==> config.mk <==
export PLATFORM = asap7
export DESIGN_NAME = alu_rs_select_flat
export DESIGN_NICKNAME = d
export VERILOG_FILES = /design/src/rtl/alu_rs_pkg.sv /design/src/rtl/alu_rs_select_if.sv /design/src/rtl/alu_rs_select_rr_arbiter.sv /design/src/rtl/alu_rs_select.sv /design/src/flat_wrapper.sv
export SDC_FILE = /design/constraint.sdc
export NUM_CORES = 1
export LEC_CHECK = 0
export CORE_ASPECT_RATIO = 0.9
export CORE_MARGIN = 1.5
export CORE_UTILIZATION = 58
export CORNER = WC
export CTS_CLUSTER_SIZE = 30
export DETAILED_ROUTE_END_ITERATION = 8
export DONT_BUFFER_PORTS = 1
export GPL_ROUTABILITY_DRIVEN = 0
export PLACE_DENSITY = 0.81
export RECOVER_POWER = 50
export SLEW_MARGIN = 20
export SYNTH_ARGS = -nofsm -noshare
export SYNTH_HDL_FRONTEND = slang
export SYNTH_SLANG_ARGS = --single-unit
export TNS_END_PERCENT = 50
==> constraint.sdc <==
# times in ps, capacitances in fF
create_clock -name clk -period 430 [get_ports clk]
set_clock_uncertainty 5 [all_clocks]
set_input_delay 86 -clock clk [delete_from_list [all_inputs] [get_ports clk]]
set_output_delay 86 -clock clk [all_outputs]
set_load 2 [all_outputs]
==> src/rtl/alu_rs_pkg.sv <==
// Shared types, default sizes and helpers for the ALU reservation-station
// select stage and its round-robin arbiter.
package alu_rs_pkg;

    localparam int ENTRIES_DEF = 4;
    localparam int WIDTH_DEF   = 31;
    localparam int ROB_DEF     = 2;
    localparam int C_WIDTH_DEF = 3;

    // Widest request vector the index helper can encode.
    localparam int MAX_ENTRIES = 32;
    localparam int MAX_IDX_W   = 5;

    // One issued ALU operation at the default sizes.
    typedef struct packed {
        logic signed [WIDTH_DEF:0] src1;
        logic signed [WIDTH_DEF:0] src2;
        logic [C_WIDTH_DEF:0]      ctrl;
        logic [ROB_DEF:0]          rob;
    } alu_issue_t;

    // Encode a one-hot (or all-zero) vector into a binary index.
    function automatic logic [MAX_IDX_W-1:0] onehot_to_idx(input logic [MAX_ENTRIES-1:0] onehot);
        logic [MAX_IDX_W-1:0] idx;
        idx = '0;
        for (int i = 0; i < MAX_ENTRIES; i++) begin
            if (onehot[i]) begin
                idx = idx | MAX_IDX_W'(i);
            end else begin
                idx = idx;
            end
        end
        return idx;
    endfunction

endpackage

==> src/rtl/alu_rs_select_if.sv <==
// Issue handshake between the select stage (master) and the ALU (slave).
interface alu_rs_select_if #(
    parameter int WIDTH   = 31,
    parameter int ROB     = 2,
    parameter int C_WIDTH = 3
);
    logic                issueValid;
    logic                issueReady;
    logic signed [WIDTH:0] issueSrc1;
    logic signed [WIDTH:0] issueSrc2;
    logic [C_WIDTH:0]    issueCtrl;
    logic [ROB:0]        issueRob;

    modport master (
        output issueValid,
        output issueSrc1,
        output issueSrc2,
        output issueCtrl,
        output issueRob,
        input  issueReady
    );

    modport slave (
        input  issueValid,
        input  issueSrc1,
        input  issueSrc2,
        input  issueCtrl,
        input  issueRob,
        output issueReady
    );
endinterface

==> src/rtl/alu_rs_select_rr_arbiter.sv <==
// Combinational round-robin arbiter: grants the first requester at or after
// the pointer, wrapping around. Shared with other issue selectors.
module rr_arbiter
    import alu_rs_pkg::*;
#(
    parameter int ENTRIES = ENTRIES_DEF,
    localparam int PTR_W  = $clog2(ENTRIES)
) (
    input  logic [ENTRIES-1:0] req,
    input  logic [PTR_W-1:0]   pointer,
    output logic [ENTRIES-1:0] grant,
    output logic [PTR_W-1:0]   grant_idx
);

    logic             found_s;
    logic [PTR_W-1:0] idx_s;

    // Walk the entries starting at the pointer; the first requester wins.
    always_comb begin
        grant   = '0;
        found_s = 1'b0;
        idx_s   = pointer;
        for (int k = 0; k < ENTRIES; k++) begin
            idx_s = pointer + PTR_W'(k);
            if (req[idx_s] && !found_s) begin
                grant[idx_s] = 1'b1;
                found_s      = 1'b1;
            end else begin
                found_s = found_s;
            end
        end
    end

    assign grant_idx = PTR_W'(onehot_to_idx(MAX_ENTRIES'(grant)));

endmodule

==> src/rtl/alu_rs_select.sv <==
// ALU reservation-station select/issue stage: picks one requesting entry per
// cycle in round-robin order, latches its payload into the issue register,
// and pulses that entry's clear line.
module alu_rs_select
    import alu_rs_pkg::*;
#(
    parameter int ENTRIES = ENTRIES_DEF,
    parameter int WIDTH   = WIDTH_DEF,
    parameter int ROB     = ROB_DEF,
    parameter int C_WIDTH = C_WIDTH_DEF
) (
    input  logic                           clk,
    input  logic                           reset,
    input  logic                           flush,
    input  logic [ENTRIES-1:0]             selectReq,
    input  logic [ENTRIES*(WIDTH+1)-1:0]   src1,
    input  logic [ENTRIES*(WIDTH+1)-1:0]   src2,
    input  logic [ENTRIES*(C_WIDTH+1)-1:0] instrInfo,
    input  logic [ENTRIES*(ROB+1)-1:0]     instrRob,
    output logic [ENTRIES-1:0]             clear,
    alu_rs_select_if.master                iss
);

    localparam int PTR_W = $clog2(ENTRIES);

    // Registered state
    logic                  valid_r;
    logic signed [WIDTH:0] src1_r;
    logic signed [WIDTH:0] src2_r;
    logic [C_WIDTH:0]      ctrl_r;
    logic [ROB:0]          rob_r;
    logic [ENTRIES-1:0]    clear_r;
    logic [ENTRIES-1:0]    mask_r;
    logic [PTR_W-1:0]      ptr_r;

    // Next-state values
    logic                  valid_nxt_s;
    logic signed [WIDTH:0] src1_nxt_s;
    logic signed [WIDTH:0] src2_nxt_s;
    logic [C_WIDTH:0]      ctrl_nxt_s;
    logic [ROB:0]          rob_nxt_s;
    logic [ENTRIES-1:0]    clear_nxt_s;
    logic [ENTRIES-1:0]    mask_nxt_s;
    logic [PTR_W-1:0]      ptr_nxt_s;

    // Selection
    logic                  fire_s;
    logic                  free_s;
    logic                  grant_en_s;
    logic [ENTRIES-1:0]    req_s;
    logic [ENTRIES-1:0]    grant_s;
    logic [PTR_W-1:0]      grant_idx_s;
    logic signed [WIDTH:0] sel_src1_s;
    logic signed [WIDTH:0] sel_src2_s;
    logic [C_WIDTH:0]      sel_ctrl_s;
    logic [ROB:0]          sel_rob_s;

    // The entry granted last cycle still shows its request for one more
    // cycle before its busy bit drops, so it is masked out here.
    assign req_s      = selectReq & ~mask_r;
    assign fire_s     = valid_r & iss.issueReady;
    assign free_s     = ~valid_r | iss.issueReady;
    assign grant_en_s = free_s & (|req_s) & ~flush;

    rr_arbiter #(.ENTRIES(ENTRIES)) u_arb (
        .req       (req_s),
        .pointer   (ptr_r),
        .grant     (grant_s),
        .grant_idx (grant_idx_s)
    );

    // Route the granted entry's payload out of the packed entry buses.
    always_comb begin
        sel_src1_s = src1[int'(grant_idx_s)*(WIDTH+1) +: (WIDTH+1)];
        sel_src2_s = src2[int'(grant_idx_s)*(WIDTH+1) +: (WIDTH+1)];
        sel_ctrl_s = instrInfo[int'(grant_idx_s)*(C_WIDTH+1) +: (C_WIDTH+1)];
        sel_rob_s  = instrRob[int'(grant_idx_s)*(ROB+1) +: (ROB+1)];
    end

    // Next-state: flush drops the op, a grant loads a new one (possibly
    // back-to-back with a fire), a plain fire empties the register.
    always_comb begin
        valid_nxt_s = valid_r;
        src1_nxt_s  = src1_r;
        src2_nxt_s  = src2_r;
        ctrl_nxt_s  = ctrl_r;
        rob_nxt_s   = rob_r;
        clear_nxt_s = '0;
        mask_nxt_s  = '0;
        ptr_nxt_s   = ptr_r;
        if (flush) begin
            valid_nxt_s = 1'b0;
            src1_nxt_s  = '0;
            src2_nxt_s  = '0;
            ctrl_nxt_s  = '0;
            rob_nxt_s   = '0;
        end else if (grant_en_s) begin
            valid_nxt_s = 1'b1;
            src1_nxt_s  = sel_src1_s;
            src2_nxt_s  = sel_src2_s;
            ctrl_nxt_s  = sel_ctrl_s;
            rob_nxt_s   = sel_rob_s;
            clear_nxt_s = grant_s;
            mask_nxt_s  = grant_s;
            ptr_nxt_s   = grant_idx_s + PTR_W'(1);
        end else if (fire_s) begin
            valid_nxt_s = 1'b0;
        end else begin
            valid_nxt_s = valid_r;
        end
    end

    // State register with synchronous reset.
    always_ff @(posedge clk) begin
        if (reset) begin
            valid_r <= 1'b0;
            src1_r  <= '0;
            src2_r  <= '0;
            ctrl_r  <= '0;
            rob_r   <= '0;
            clear_r <= '0;
            mask_r  <= '0;
            ptr_r   <= '0;
        end else begin
            valid_r <= valid_nxt_s;
            src1_r  <= src1_nxt_s;
            src2_r  <= src2_nxt_s;
            ctrl_r  <= ctrl_nxt_s;
            rob_r   <= rob_nxt_s;
            clear_r <= clear_nxt_s;
            mask_r  <= mask_nxt_s;
            ptr_r   <= ptr_nxt_s;
        end
    end

    assign iss.issueValid = valid_r;
    assign iss.issueSrc1  = src1_r;
    assign iss.issueSrc2  = src2_r;
    assign iss.issueCtrl  = ctrl_r;
    assign iss.issueRob   = rob_r;
    assign clear          = clear_r;

endmodule

==> src/flat_wrapper.sv <==
// flat-port wrapper written by rule: the top's interface ports become plain ports
module alu_rs_select_flat import alu_rs_pkg::*;
#(
    parameter int ENTRIES = ENTRIES_DEF,
    parameter int WIDTH   = WIDTH_DEF,
    parameter int ROB     = ROB_DEF,
    parameter int C_WIDTH = C_WIDTH_DEF
)
  (clk, reset, flush, selectReq, src1, src2, instrInfo, instrRob, clear, iss_issueValid, iss_issueSrc1, iss_issueSrc2, iss_issueCtrl, iss_issueRob, iss_issueReady);
  alu_rs_select_if #(.WIDTH(WIDTH), .ROB(ROB), .C_WIDTH(C_WIDTH)) iss_i ();
  input  logic clk;
  input  logic reset;
  input  logic flush;
  input  logic [ENTRIES-1:0] selectReq;
  input  logic [ENTRIES*(WIDTH+1)-1:0] src1;
  input  logic [ENTRIES*(WIDTH+1)-1:0] src2;
  input  logic [ENTRIES*(C_WIDTH+1)-1:0] instrInfo;
  input  logic [ENTRIES*(ROB+1)-1:0] instrRob;
  output logic [ENTRIES-1:0] clear;
  output wire logic [$bits(iss_i.issueValid)-1:0] iss_issueValid;
  output wire logic [$bits(iss_i.issueSrc1)-1:0] iss_issueSrc1;
  output wire logic [$bits(iss_i.issueSrc2)-1:0] iss_issueSrc2;
  output wire logic [$bits(iss_i.issueCtrl)-1:0] iss_issueCtrl;
  output wire logic [$bits(iss_i.issueRob)-1:0] iss_issueRob;
  input wire logic [$bits(iss_i.issueReady)-1:0] iss_issueReady;
  assign iss_issueValid = iss_i.issueValid;
  assign iss_issueSrc1 = iss_i.issueSrc1;
  assign iss_issueSrc2 = iss_i.issueSrc2;
  assign iss_issueCtrl = iss_i.issueCtrl;
  assign iss_issueRob = iss_i.issueRob;
  assign iss_i.issueReady = iss_issueReady;
  alu_rs_select #(.ENTRIES(ENTRIES), .WIDTH(WIDTH), .ROB(ROB), .C_WIDTH(C_WIDTH)) u_core (.clk(clk), .reset(reset), .flush(flush), .selectReq(selectReq), .src1(src1), .src2(src2), .instrInfo(instrInfo), .instrRob(instrRob), .clear(clear), .iss(iss_i));
endmodule
After elaboration in Yosys (flattened, before gate mapping)

Cells that the tools add are included.

Flip-flop bits (word level): 78
Output and inout bits: 76
Logic and storage cells: 79

Shift-type cells: 4
Add/sub/neg operators: 4
Reduce and logical (&&, ||, !) cells: 15
Bitwise logic cells: 12
$lt $le $gt $ge: 8
Mux-type cells: 28
Multipliers: 1

Operators by type and width:

| cell                | count |
|---|---|
| $shiftx 128x8->32   | 2 |
| $shiftx 12x32->3    | 1 |
| $mux 4              | 4 |
| $shiftx 16x5->4     | 1 |
| $mux 1              | 14 |
| $lt 2x3->1 const B  | 4 |
| $or 4x4->4          | 3 |
| $bmux 1 s2          | 4 |
| $demux 1 s2         | 4 |
| $ge 2x1->1 const B  | 4 |
| $logic_and 1x1->1   | 7 |
| $add 2x1->2 const B | 2 |
| $add 2x2->2 const B | 2 |
| $and 4x4->4         | 1 |
| $mul 2x2->4 const B | 1 |
| $mux 2              | 2 |
| $not 4->4           | 1 |
| $reduce_or 4->1     | 1 |
| $and 1x1->1         | 3 |
| $logic_not 1->1     | 3 |
| $not 1->1           | 3 |
| $reduce_or 3->1     | 1 |
| $reduce_and 2->1    | 1 |
| $reduce_bool 2->1   | 1 |
| 2 further kinds     | 2 |

Depth between registers and ports, before layout

Gate-level depths: netlist of run 1.

Depth in word-level cells: 19
Mapped depth: 9
Depth with buffers taken out: 6

By module

Synthesis of run 1 repeated with hierarchy kept, for this count alone.

Cells, all modules: 845
Area total of the unflattened synthesis: 89.390 µm²

Modules (own cells, without submodules):

| module        | cells each | sequential area each (µm²) | area an instance (µm²) | times used |
|---|---|---|---|---|
| alu_rs_select | 813        | 22.745                     | 86.241                 | 1 |
| rr_arbiter    | 32         | 0.000                      | 3.149                  | 1 |

Least setup slack after synthesis of run 1

Ideal clock, no wire load.

Path kind: reg-to-reg
Start point: reg u_core.clear[2] (netlist name)
End point: reg u_core.ctrl_r[0], in the netlist u_core.iss.issueCtrl[0]
Path buffers: 2
Path slack: -35.2 ps
Data arrival time: 432.0 ps
Stages on the path, launching flop included: 9
Library setup time: 28.2 ps
Cells stage by stage: DFFHQNx1 -> AND2x2 -> OA211x2 -> OA21x2 -> BUFx3 -> NAND2x1 -> BUFx2 -> OA211x2 -> OA21x2

RTL lines:

| item                 | line                 | RTL |
|---|---|---|
| end signal, assigned | alu_rs_select.sv:128 | `ctrl_r <= ctrl_nxt_s;` |
| end, declared        | alu_rs_select.sv:30  | `logic [C_WIDTH:0] ctrl_r;` |

==> results of run 1 <==
[metal layers]
layer  global-route usage  share of wire  up-vias
M2                  0.254           0.31     3721
M1                      -              -     2796
M7                      0              0        -
M4                 0.0713           0.18      218
M3                  0.213           0.40      771
M5                 0.0750           0.11        0
M6                      0              0        0
[cells in the final DEF, fill, tap and decap left out, drive strengths merged, types with 3 or more instances in the layout]
cell,instances
AOI211,3
AO22,3
DFFHQN,78
NAND2,9
INV,149
NOR2,77
OR3,73
AND2,75
BUF,83
OA211,72
OAI21,4
OA21,215
AO32,3
[state kept, by name, summed over array words and instances, names as in the netlist]
signal / flops
u_core.clear: 4
u_core.iss.issueCtrl: 4
u_core.iss.issueRob: 3
u_core.iss.issueSrc1: 32
u_core.iss.issueSrc2: 32
u_core.iss.issueValid: 1
u_core.ptr_r: 2
[synth_stat cells, types with 4 or more instances]
master and instances:
OA21x2 215, INVx1 149, DFFHQNx1 78, NOR2x1 77, AND2x2 75, OR3x1 73, OA211x2 72, BUFx2 58
NAND2x1 9, BUFx6f 7, OAI21x1 4
[worst max path at each step]
stage                                  from                               endpoint  slack (ps)  cells after the start
3_5_place_dp     u_core.clear[0]$_SDFF_PP0_  u_core.iss.issueSrc2[27]$_SDFFE_PP0P_         -39                      8
3_3_place_gp   u_core.ptr_r[1]$_SDFFE_PP0P_  u_core.iss.issueSrc1[27]$_SDFFE_PP0P_         -32                      8
2_1_floorplan    u_core.clear[0]$_SDFF_PP0_   u_core.iss.issueSrc1[0]$_SDFFE_PP0P_         -20                      8
4_1_cts          u_core.clear[0]$_SDFF_PP0_    u_core.iss.issueRob[2]$_SDFFE_PP0P_         -35                      8
5_1_grt          u_core.clear[0]$_SDFF_PP0_  u_core.iss.issueSrc2[14]$_SDFFE_PP0P_         -55                      8
6_report         u_core.clear[0]$_SDFF_PP0_  u_core.iss.issueSrc2[15]$_SDFFE_PP0P_         -49                      8
[critical path, cell delays in order (launching register included)]
cell and delay, ps:
DFFHQNx1 102, BUFx3 41, AO22x2 44, OR3x1 53
NAND2x1 36, BUFx10 50, OR3x1 37, OA211x2 40
OA21x2 33
[area by class of cell]
type / count / area [µm²] / area share
clock buffers: 16 / 2.14 / 0.0224
inverters: 149 / 6.52 / 0.0682
multi-input cells: 544 / 53.9 / 0.564
flip-flops and latches: 78 / 22.7 / 0.238
well taps: 86 / 2.51 / 0.0262
repair buffers: 67 / 7.79 / 0.0814
[metrics by stage]
stage | hold slack (ps) | setup TNS (ps) | setup WS, ps
after floorplan | 74.0 | -1428 | -20.4
after global routing | 3.83 | -3360 | -55.1
after detailed placement | 75.1 | -2578 | -39.2
after global placement | 75.0 | -2002 | -32.3
final | 11.0 | -2815 | -49.0
after CTS | 0.526 | -2152 | -35.0
[power by group through the flow]
stage          combinational [W]  sequential (W)  clock [W]
6_report                0.000224        0.000186   0.000130
3_3_place_gp            0.000209        0.000193          0
3_5_place_dp            0.000212        0.000193          0
4_1_cts                 0.000216        0.000186   0.000131
2_1_floorplan           0.000190        0.000192          0
5_1_grt                 0.000233        0.000186   0.000137
[timing repair]
item | in CTS | in global routing
hold buffers | 2 | 1
cloned | 0 | 1
setup buffers | 3 | 6
pin swaps | 14 | 46
resized for setup | 9 | 9
endpoints found under the setup margin | 74 | 74
hold endpoints to repair | 3 | 5
[logic make-up after synthesis]
kind of cell           synth area share
AO/OA/AOI/OAI                     0.369
buffers and inverters             0.138
flip-flops                        0.256
AND/OR/NAND/NOR                   0.236
==> results by group, run 1 <==
STA
  • RSZ-0062 raised after global routing: yes
  • Relative slew slack: 0.439
  • Setup violators final: 73
  • Final worst-path cycle share: 1.11
  • Setup ws final: -49.0 ps
  • Worst-Margin Slew: 179 ps
  • Fin. Hold Viols: 0
  • Peak Freq: 2090 MHz
  • Min Tclk post-route: 479 ps
  • Slew Limit Fails: 0

Setup path
  • Required @ worst endpoint: 499 ps
  • R2R cell count: 8
  • Arr. time, crit path: 548 ps
  • R2R setup slack: -49 ps
  • RR Startpoint: u_core.clear[0]$_SDFF_PP0_
  • CP Class: flip-flop to flip-flop
  • RR Endpoint: u_core.iss.issueSrc2[15]$_SDFFE_PP0P_
  • CP startpoint kind: flip-flop
  • Critical path peak fanout: 37
  • Setup crit end kind: flip-flop

Routing
  • Residual DRC: 0
  • DR pass1 iterations: 3
  • Starting DRC count in detailed routing: 156
  • M3 WL: between 1000 and 1500 µm
  • Drt wl/cell: 2.72 µm
  • Routed Antenna Nets: 0
  • Final WL: ~2600 µm
  • WL M4: 457 µm
  • Vias/cell: between 7 and 8
  • Via count: 7,506
  • Wl on M2: around 790 µm

Layout
  • Fin util: 0.633
  • P&R area growth vs syn: 7.79%
  • Final non-filler cell total: 940
  • Nets: around 1,100
  • Fill cells: 753
  • Diodes inserted: 0
  • Share of post-route cells with drive strength above 1: 0.526
  • Final instance area: between 90 and 100 µm²

Logic synthesis
  • FFs w/ async S/R, synth: 0
  • Ranking of synthesized cells by area: DFFHQNx1, OA21x2, OA211x2, NOR2x1, AND2x2
  • Mean Syn Cell Area: around 0.11 µm²
  • Top-area cell type share of the netlist area: 0.256
  • Register bit total from synthesis: 78
  • Prevailing post-synth register cell: DFFHQNx1
  • Syn Inst Count: ~840
  • Netlist cell types: 22
  • Seq/Total Area, Yosys: 0.256
  • Syn Nets: roughly 1,100
  • YS warnings: 1
  • Cell taking the most area after synthesis: DFFHQNx1
  • Synth Cell Area: 88.7 µm²

Run
  • Max-Cap Viols: 0

GRT
  • Grt ovf: 0
  • GRT Total Usage: 0.123
  • Largest net degree at the start of global routing: 74
  • Global-route wire length before repair: ~3700 µm
  • Vias in the first global route: 6,877

Die
  • Starting Density: 0.587
  • Die height: about 15 µm
  • Core ar.: 151 µm²
  • Die footprint: 236 µm²
  • Cell Rows: 43
  • Top Ports: 368
  • Die Wd: 16.0 µm

Clock tree
  • Clock root buffer: BUFx4
  • Num CTS Buffers: 9
  • Worst-skew pair later-pin latency: 94 ps
  • CTS tree: done
  • CTS Buffer Depth: 2
  • Clk sinks: 78
  • CTS H-tree lvls: 3
  • Clock slew at reported path FFs: 39 ps

Place
  • PortBufs: 0
  • Cell Count Post-Placement: slightly above 900
  • Post-DP Area: 91.4 µm²
  • Hpwl dp: 2020 µm

Status
  • Failing checks: negative setup slack
  • Outcome: complete, but fails checks

Power and ir drop
  • Pwr Density: 5640 mW/mm²
  • LEAKAGE: 1260 nW
  • Sw Share: 0.304
  • Psw: around 0.00016 W
  • Sequential share of power: 0.345
  • Internal Power: 0.000374 W
  • Combinational Power Share: 0.415
  • Pwr Total: approximately 0.00054 W
  • Part of the power in the clock network: 0.241
  • Peak supply drop: ~3000 µV

Min path
  • Worst hold path class: input port to flip-flop
  • Hold path endpoint: u_core.iss.issueValid$_SDFFE_PP0P_
  • Worst hold start: iss_issueReady
  • Worst hold path stage count: 2
Power figures use the tool's default switching activity.
==> run 2: changes to the inputs <==
==> constraint.sdc (replaced) <==
# times in ps, capacitances in fF
create_clock -name clk -period 430 [get_ports clk]
set_clock_uncertainty 5 [all_clocks]
set_input_delay 43 -clock clk [delete_from_list [all_inputs] [get_ports clk]]
set_output_delay 43 -clock clk [all_outputs]
set_load 2 [all_outputs]
==> run 2 against run 1 <==
  * The run still ends with negative setup slack unresolved
  * Largest power group unchanged
  * Cell count up 9.6%
  * Die area unchanged
  * First-iteration DRC count down 12%
  * Total power down 1.4%
==> results by group, run 2 (same netlist as run 1, synthesis figures left out) <==
Status
  • Outcome: complete, but fails checks
  • Failing checks: negative setup slack

GRT
  • Global-route wire length before repair: 3960 µm (+7.2%)
  • Grt ovf: 0 (unchanged)
  • GRT busiest layer: M2
  • GR M4 Demand/Resource: 0.0770 (+0.00573)
  • Largest net degree at the start of global routing: 48 (-35%)
  • M3 Usage GRT: 0.234 (+0.0212)
  • Vias in the first global route: 7,505 (+9.1%)
  • Grt M2 use: 0.259 (+0.00499)
  • GRT Total Usage: 0.132 (+0.00851)

Routing
  • Routed Antenna Nets: 0 (unchanged)
  • Final WL: 2710 µm (+6.2%)
  • Drt wl/cell: 2.63 µm (-3.1%)
  • Starting DRC count in detailed routing: 138 (-12%)
  • DR pass1 iterations: 4 (+1)
  • Vias/cell: 7.89 (-1.2%)
  • Via count: 8,128 (+8.3%)
  • Residual DRC: 0 (unchanged)

Clock tree
  • Worst-skew pair later-pin latency: 93 ps (about the same)
  • CTS H-tree lvls: 3 (unchanged)
  • CTS tree: done
  • CTS Buffer Depth: 2 (unchanged)
  • Clock slew at reported path FFs: 37 ps (-2 ps)
  • Clock root buffer: BUFx4
  • Num CTS Buffers: 9 (unchanged)
  • Clk sinks: 78 (unchanged)

Setup path
  • Setup crit end kind: flip-flop
  • Crit path from: u_core.clear[0]$_SDFF_PP0_
  • CP Class: flip-flop to flip-flop
  • RR Startpoint: u_core.clear[0]$_SDFF_PP0_
  • Max stage delay on crit path: 96 ps (-6 ps)
  • Critical path peak fanout: 23 (-38%)
  • Critical-path cell list: BUFx3, AO22x2, OR3x1, AND2x2, NAND2x2, BUFx6f, OA211x2, OA21x2
  • Crit path buffers/inverters: 2 (unchanged)
  • Required @ worst endpoint: 499 ps (about the same)
  • R2R cell count: 8 (unchanged)
  • CP startpoint kind: flip-flop
  • Arr. time, crit path: 536 ps (-12 ps)
  • CP max stage cell: DFFHQNx1
  • R2R setup slack: -37 ps (+12 ps)
  • RR Endpoint: u_core.iss.issueSrc1[7]$_SDFFE_PP0P_
  • Top delay family on crit path: simple AND/OR/NAND/NOR gates

STA
  • Setup violators final: 72 (-1.4%)
  • Slew Limit Fails: 0 (unchanged)
  • RSZ-0062 raised after global routing: yes
  • Setup ws final: -37.1 ps (+12.0 ps)
  • Final TNS setup: -2180 ps (+635 ps)
  • Peak Freq: 2140 MHz (+2.6%)
  • Relative slew slack: 0.439 (about the same)
  • Worst-Margin Slew: 179 ps (-0.0877 ps)
  • Min Tclk post-route: 467 ps (-12.0 ps)
  • Fin. Hold Viols: 0 (unchanged)
  • Fin Hold WS: 7.96 ps (-3.09 ps)
  • Final worst-path cycle share: 1.09 (-0.0279)

Die
  • Die footprint: 236 µm² (unchanged)
  • Top Ports: 368 (unchanged)
  • Starting Density: 0.587 (unchanged)
  • Core ar.: 151 µm² (unchanged)
  • Die Wd: 16.0 µm (unchanged)
  • Cell Rows: 43 (unchanged)
  • Die height: 14.7 µm (unchanged)

Layout
  • P&R area growth vs syn: 15.6%
  • Share of post-route cells with drive strength above 1: 0.571 (+0.0452)
  • Nets: 1,231 (+7.9%)
  • Final instance area: 103 µm² (+7.2%)
  • Commonest non-fill, non-tap cell in the layout: OA21x2
  • Final non-filler cell total: 1,030 (+9.6%)
  • Diodes inserted: 0 (unchanged)
  • Fill cells: 693 (-8.0%)
  • Most frequent cells in the layout: OA21x2, INVx1, BUFx2

Place
  • Place WS: -36.7 ps (+2.52 ps)
  • Cell Count Post-Placement: 917 (+0.66%)
  • Post-DP Area: 91.9 µm² (+0.59%)
  • Hpwl dp: 2040 µm (+1.3%)
  • PortBufs: 0 (unchanged)

Run
  • Max-Cap Viols: 0 (unchanged)

Min path
  • Worst hold start: src1[76]
  • Hold path endpoint: u_core.iss.issueSrc1[12]$_SDFFE_PP0P_
  • Worst hold path class: input port to flip-flop
  • Worst hold path stage count: 4 (+2)

Power and ir drop
  • LEAKAGE: 1360 nW (+7.9%)
  • Peak supply drop: 2630 µV (-12%)
  • Pwr Density: 5190 mW/mm² (-8.0%)
run 2: changes by cell type in the layout (fill, tap and decap cells not counted), sizes merged:
cell | before | now
BUF | 83 | 170
INV | 149 | 152
run 2: worst max path at each step:
stage	to	cells past startpoint
2_1_floorplan	u_core.iss.issueSrc1[0]$_SDFFE_PP0P_	8
3_3_place_gp	u_core.iss.issueSrc1[27]$_SDFFE_PP0P_	8
3_5_place_dp	u_core.iss.issueSrc1[27]$_SDFFE_PP0P_	8
4_1_cts	u_core.iss.issueSrc2[28]$_SDFFE_PP0P_	9
5_1_grt	u_core.iss.issueSrc1[7]$_SDFFE_PP0P_	8
6_report	u_core.iss.issueSrc1[7]$_SDFFE_PP0P_	8
run 2: power by group:
| group | total (W) | leakage [nW] | switching (W) | internal [W] |
|---|---|---|---|---|
| Sequential | 0.000186 | 207 | 0.00000308 | 0.000182 |
| Combinational | 0.000245 | 1130 | 0.000108 | 0.000136 |
| Clock | 0.000101 | 23.7 | 0.0000589 | 0.0000418 |
| Total | 0.000532 | 1360 | 0.000170 | 0.000360 |
run 2: repair_timing:
action	CTS	global route
hold buffers	80	6
resized for setup	23	5
endpoints found under the setup margin	73	74
cloned	1	0
setup buffers	10	0
hold endpoints to repair	78	6
pin swaps	24	42
run 2: layout make-up:
cell class,count,area (µm²),share of cell area
multi-input combinational,544,53.9,0.525
sequential,78,22.7,0.222
timing repair buffer,157,15.4,0.150
inverter,149,6.52,0.0636
tap,86,2.51,0.0245
clock buffer,13,1.30,0.0127
clock inverter,3,0.219,0.00213
run 2: routing by layer:
layer	share of wire	wire, µm	vias up
M7	0	0	-
M6	0	0	2
M5	0.11	307	2
M4	0.19	512	237
M3	0.41	1110	898
M2	0.29	787	4013
M1	-	-	2976
run 2: per-stage QoR:
| stage | util | total power, W |
|---|---|---|
| floorplan | - | 0.000382 |
| global route | 0.679 | 0.000548 |
| global placement | 0.608 | 0.000404 |
| finish | 0.679 | 0.000532 |
| CTS | 0.673 | 0.000528 |
| detailed placement | 0.608 | 0.000407 |
run 2: tightest hold or removal path: stages:
cell and delay, ps:
INVx1 8, NOR2x1 13, OA21x2 34, OA21x2 34
==> run 3: changes to the inputs <==
--- a/config.mk
+++ b/config.mk
@@ -6,14 +6,14 @@
 export NUM_CORES = 1
 export LEC_CHECK = 0
 export CORE_ASPECT_RATIO = 0.9
-export CORE_MARGIN = 1.5
+export CORE_MARGIN = 1
 export CORE_UTILIZATION = 58
 export CORNER = WC
 export CTS_CLUSTER_SIZE = 30
 export DETAILED_ROUTE_END_ITERATION = 8
 export DONT_BUFFER_PORTS = 1
 export GPL_ROUTABILITY_DRIVEN = 0
-export PLACE_DENSITY = 0.81
+export PLACE_DENSITY_LB_ADDON = 0.2
 export RECOVER_POWER = 50
 export SLEW_MARGIN = 20
 export SYNTH_ARGS = -nofsm -noshare
==> run 3 against run 2 <==
  * The flow still finishes with violations (negative setup slack)
  * Hold slack got worse by 0.87 ps
  * Register-to-register slack got worse by 15 ps
  * Combinational power increased by 4%
  * Cell count stayed put
  * Sequential cell count stayed put
  * Sequential share of layout area decreased by 0.29 points
  * Critical path depth is the same
  * Die area is 13% lower
  * Core utilization is 1.2 points higher
  * Maximum frequency decreased by 3.0%
  * Non-clock buffer count up 1
==> results by group, run 3 (same netlist as run 1, synthesis figures left out) <==
Status
  • Outcome: complete, but fails checks
  • Failing checks: negative setup slack

Die
  • Die height: 13.7 µm (-6.8%)
  • Die footprint: 206 µm² (-13%)
  • Top Ports: 368 (unchanged)
  • Die Wd: 15.0 µm (-6.2%)
  • Starting Density: 0.590 (+0.00245)
  • Cell Rows: 43 (unchanged)
  • Core ar.: 150 µm² (-0.41%)

Setup path
  • CP Class: flip-flop to flip-flop
  • CP max stage cell: DFFHQNx1
  • Max stage delay on crit path: 96 ps (about the same)
  • Required @ worst endpoint: 498 ps (about the same)
  • CP startpoint kind: flip-flop
  • Arr. time, crit path: 549 ps (+13 ps)
  • Critical-path cell list: BUFx3, AO22x2, OR3x1, AND2x2, NAND2x2, BUFx6f, OA211x2, OA21x2
  • Critical path peak fanout: 33 (+43%)
  • Setup crit end kind: flip-flop

Clock tree
  • Clock root buffer: BUFx4
  • Num CTS Buffers: 9 (unchanged)
  • Worst-skew pair later-pin latency: 93 ps (about the same)
  • CTS Buffer Depth: 2 (unchanged)
  • Clk sinks: 78 (unchanged)
  • Clock slew at reported path FFs: 36 ps (about the same)
  • CTS H-tree lvls: 3 (unchanged)
  • CTS tree: done

STA
  • Setup violators final: 71 (-1.4%)
  • Relative slew slack: 0.392 (-0.0474)
  • Slew Limit Fails: 0 (unchanged)
  • Peak Freq: 2080 MHz (-3.0%)
  • Worst-Margin Slew: 195 ps (+15.2 ps)
  • RSZ-0062 raised after global routing: yes
  • Fin. Hold Viols: 0 (unchanged)
  • Final worst-path cycle share: 1.12 (+0.0341)
  • Min Tclk post-route: 482 ps (+14.6 ps)
  • Setup ws final: -51.7 ps (-14.6 ps)

Routing
  • Final WL: 2570 µm (-5.1%)
  • DR pass1 iterations: 4 (unchanged)
  • Wl on M2: 753 µm (-4.3%)
  • Vias/cell: 7.68 (-2.7%)
  • WL M4: 478 µm (-6.6%)
  • Residual DRC: 0 (unchanged)
  • Drt wl/cell: 2.50 µm (-5.1%)
  • Starting DRC count in detailed routing: 190 (+38%)
  • Routed Antenna Nets: 0 (unchanged)
  • Top sig layer: M5
  • M3 WL: 1100 µm (-0.90%)
  • Via count: 7,908 (-2.7%)

Place
  • Hpwl dp: 1860 µm (-8.9%)
  • PortBufs: 0 (unchanged)
  • Place WS: -36.5 ps (+0.125 ps)

Layout
  • Commonest non-fill, non-tap cell in the layout: OA21x2
  • Diodes inserted: 0 (unchanged)
  • Area of the multi-input gates: 53.9 µm² (+0.14%)
  • Share of post-route cells with drive strength above 1: 0.573 (+0.00212)
  • Sequential cell area: 22.7 µm² (unchanged)
  • Fill cells: 773 (+12%)
  • Nets: 1,232 (+0.081%)
  • Fin util: 0.691 (+0.0119)
  • Most frequent cells in the layout: OA21x2, INVx1, BUFx2
  • P&R area growth vs syn: 17.1%

Min path
  • Worst hold path class: input port to flip-flop

GRT
  • Global-route wire length before repair: 3800 µm (-3.9%)
  • Largest net degree at the start of global routing: 50 (+4.2%)
  • Grt ovf: 0 (unchanged)
  • Vias in the first global route: 7,549 (+0.59%)
  • GRT Total Usage: 0.142 (+0.0102)

Power and ir drop
  • LEAKAGE: 1400 nW (+2.8%)
  • Peak supply drop: 2830 µV (+7.6%)
  • Pwr Density: 5200 mW/mm² (+0.18%)

Run
  • Max-Cap Viols: 0 (unchanged)
-- run 3: final timing paths --
check	start	end	slack (ps)	cells after the start
min reg2reg	u_core.ptr_r[1]$_SDFFE_PP0P_	u_core.ptr_r[1]$_SDFFE_PP0P_	119	2
min	reset	u_core.ptr_r[0]$_SDFFE_PP0P_	7	4
max	u_core.clear[0]$_SDFF_PP0_	u_core.iss.issueSrc1[21]$_SDFFE_PP0P_	-52	8
max reg2reg	u_core.clear[0]$_SDFF_PP0_	u_core.iss.issueSrc1[21]$_SDFFE_PP0P_	-52	8
-- run 3: critical path, delay by kind of cell (launching register included) --
kind	cells	cell delay (ps)
compound gates	3	132
buf+inv	2	82
flops	1	96
simple gates	3	133
-- run 3: power by group --
| group | switching (W) | internal, W | total (W) |
|---|---|---|---|
| combinational | 0.000111 | 0.000143 | 0.000255 |
| sequential | 0.00000305 | 0.000183 | 0.000186 |
| clock | 0.0000576 | 0.0000416 | 0.0000992 |
| total | 0.000171 | 0.000367 | 0.000540 |
-- run 3: stage by stage --
step                      total power (W)  cells  cell area, µm²  setup TNS (ps)  hold slack (ps)
after floorplan                  0.000382    841            89.2           -1428             31.0
after global placement           0.000399    914            91.4           -1621             32.0
after detailed placement         0.000402    914            91.4           -2103             32.1
after CTS                        0.000533   1024             102           -2456            0.363
after global routing             0.000556   1030             104           -3506             1.13
final                            0.000540   1030             104           -3012             7.09
-- run 3: layer usage --
| layer | vias up | global-route usage |
|---|---|---|
| M7 | - | 0 |
| M1 | 2977 | - |
| M2 | 3846 | 0.273 |
| M3 | 845 | 0.264 |
| M5 | 0 | 0.0767 |
| M6 | 0 | 0 |
| M4 | 240 | 0.0904 |
-- run 3: area by class of cell --
| cell class | count | share of cell area |
|---|---|---|
| clock inverter | 3 | 0.00210 |
| timing repair buffer | 158 | 0.161 |
| inverter | 149 | 0.0627 |
| sequential | 78 | 0.219 |
| tap | 86 | 0.0241 |
| multi-input combinational | 544 | 0.519 |
| clock buffer | 12 | 0.0122 |
-- run 3: what timing repair did --
action	in CTS	in global routing
resized for setup	28	23
setup endpoints to repair	72	73
setup buffers	13	0
cloned	4	3
endpoints found under the hold margin	75	3
hold buffers	78	3
pin swaps	17	4
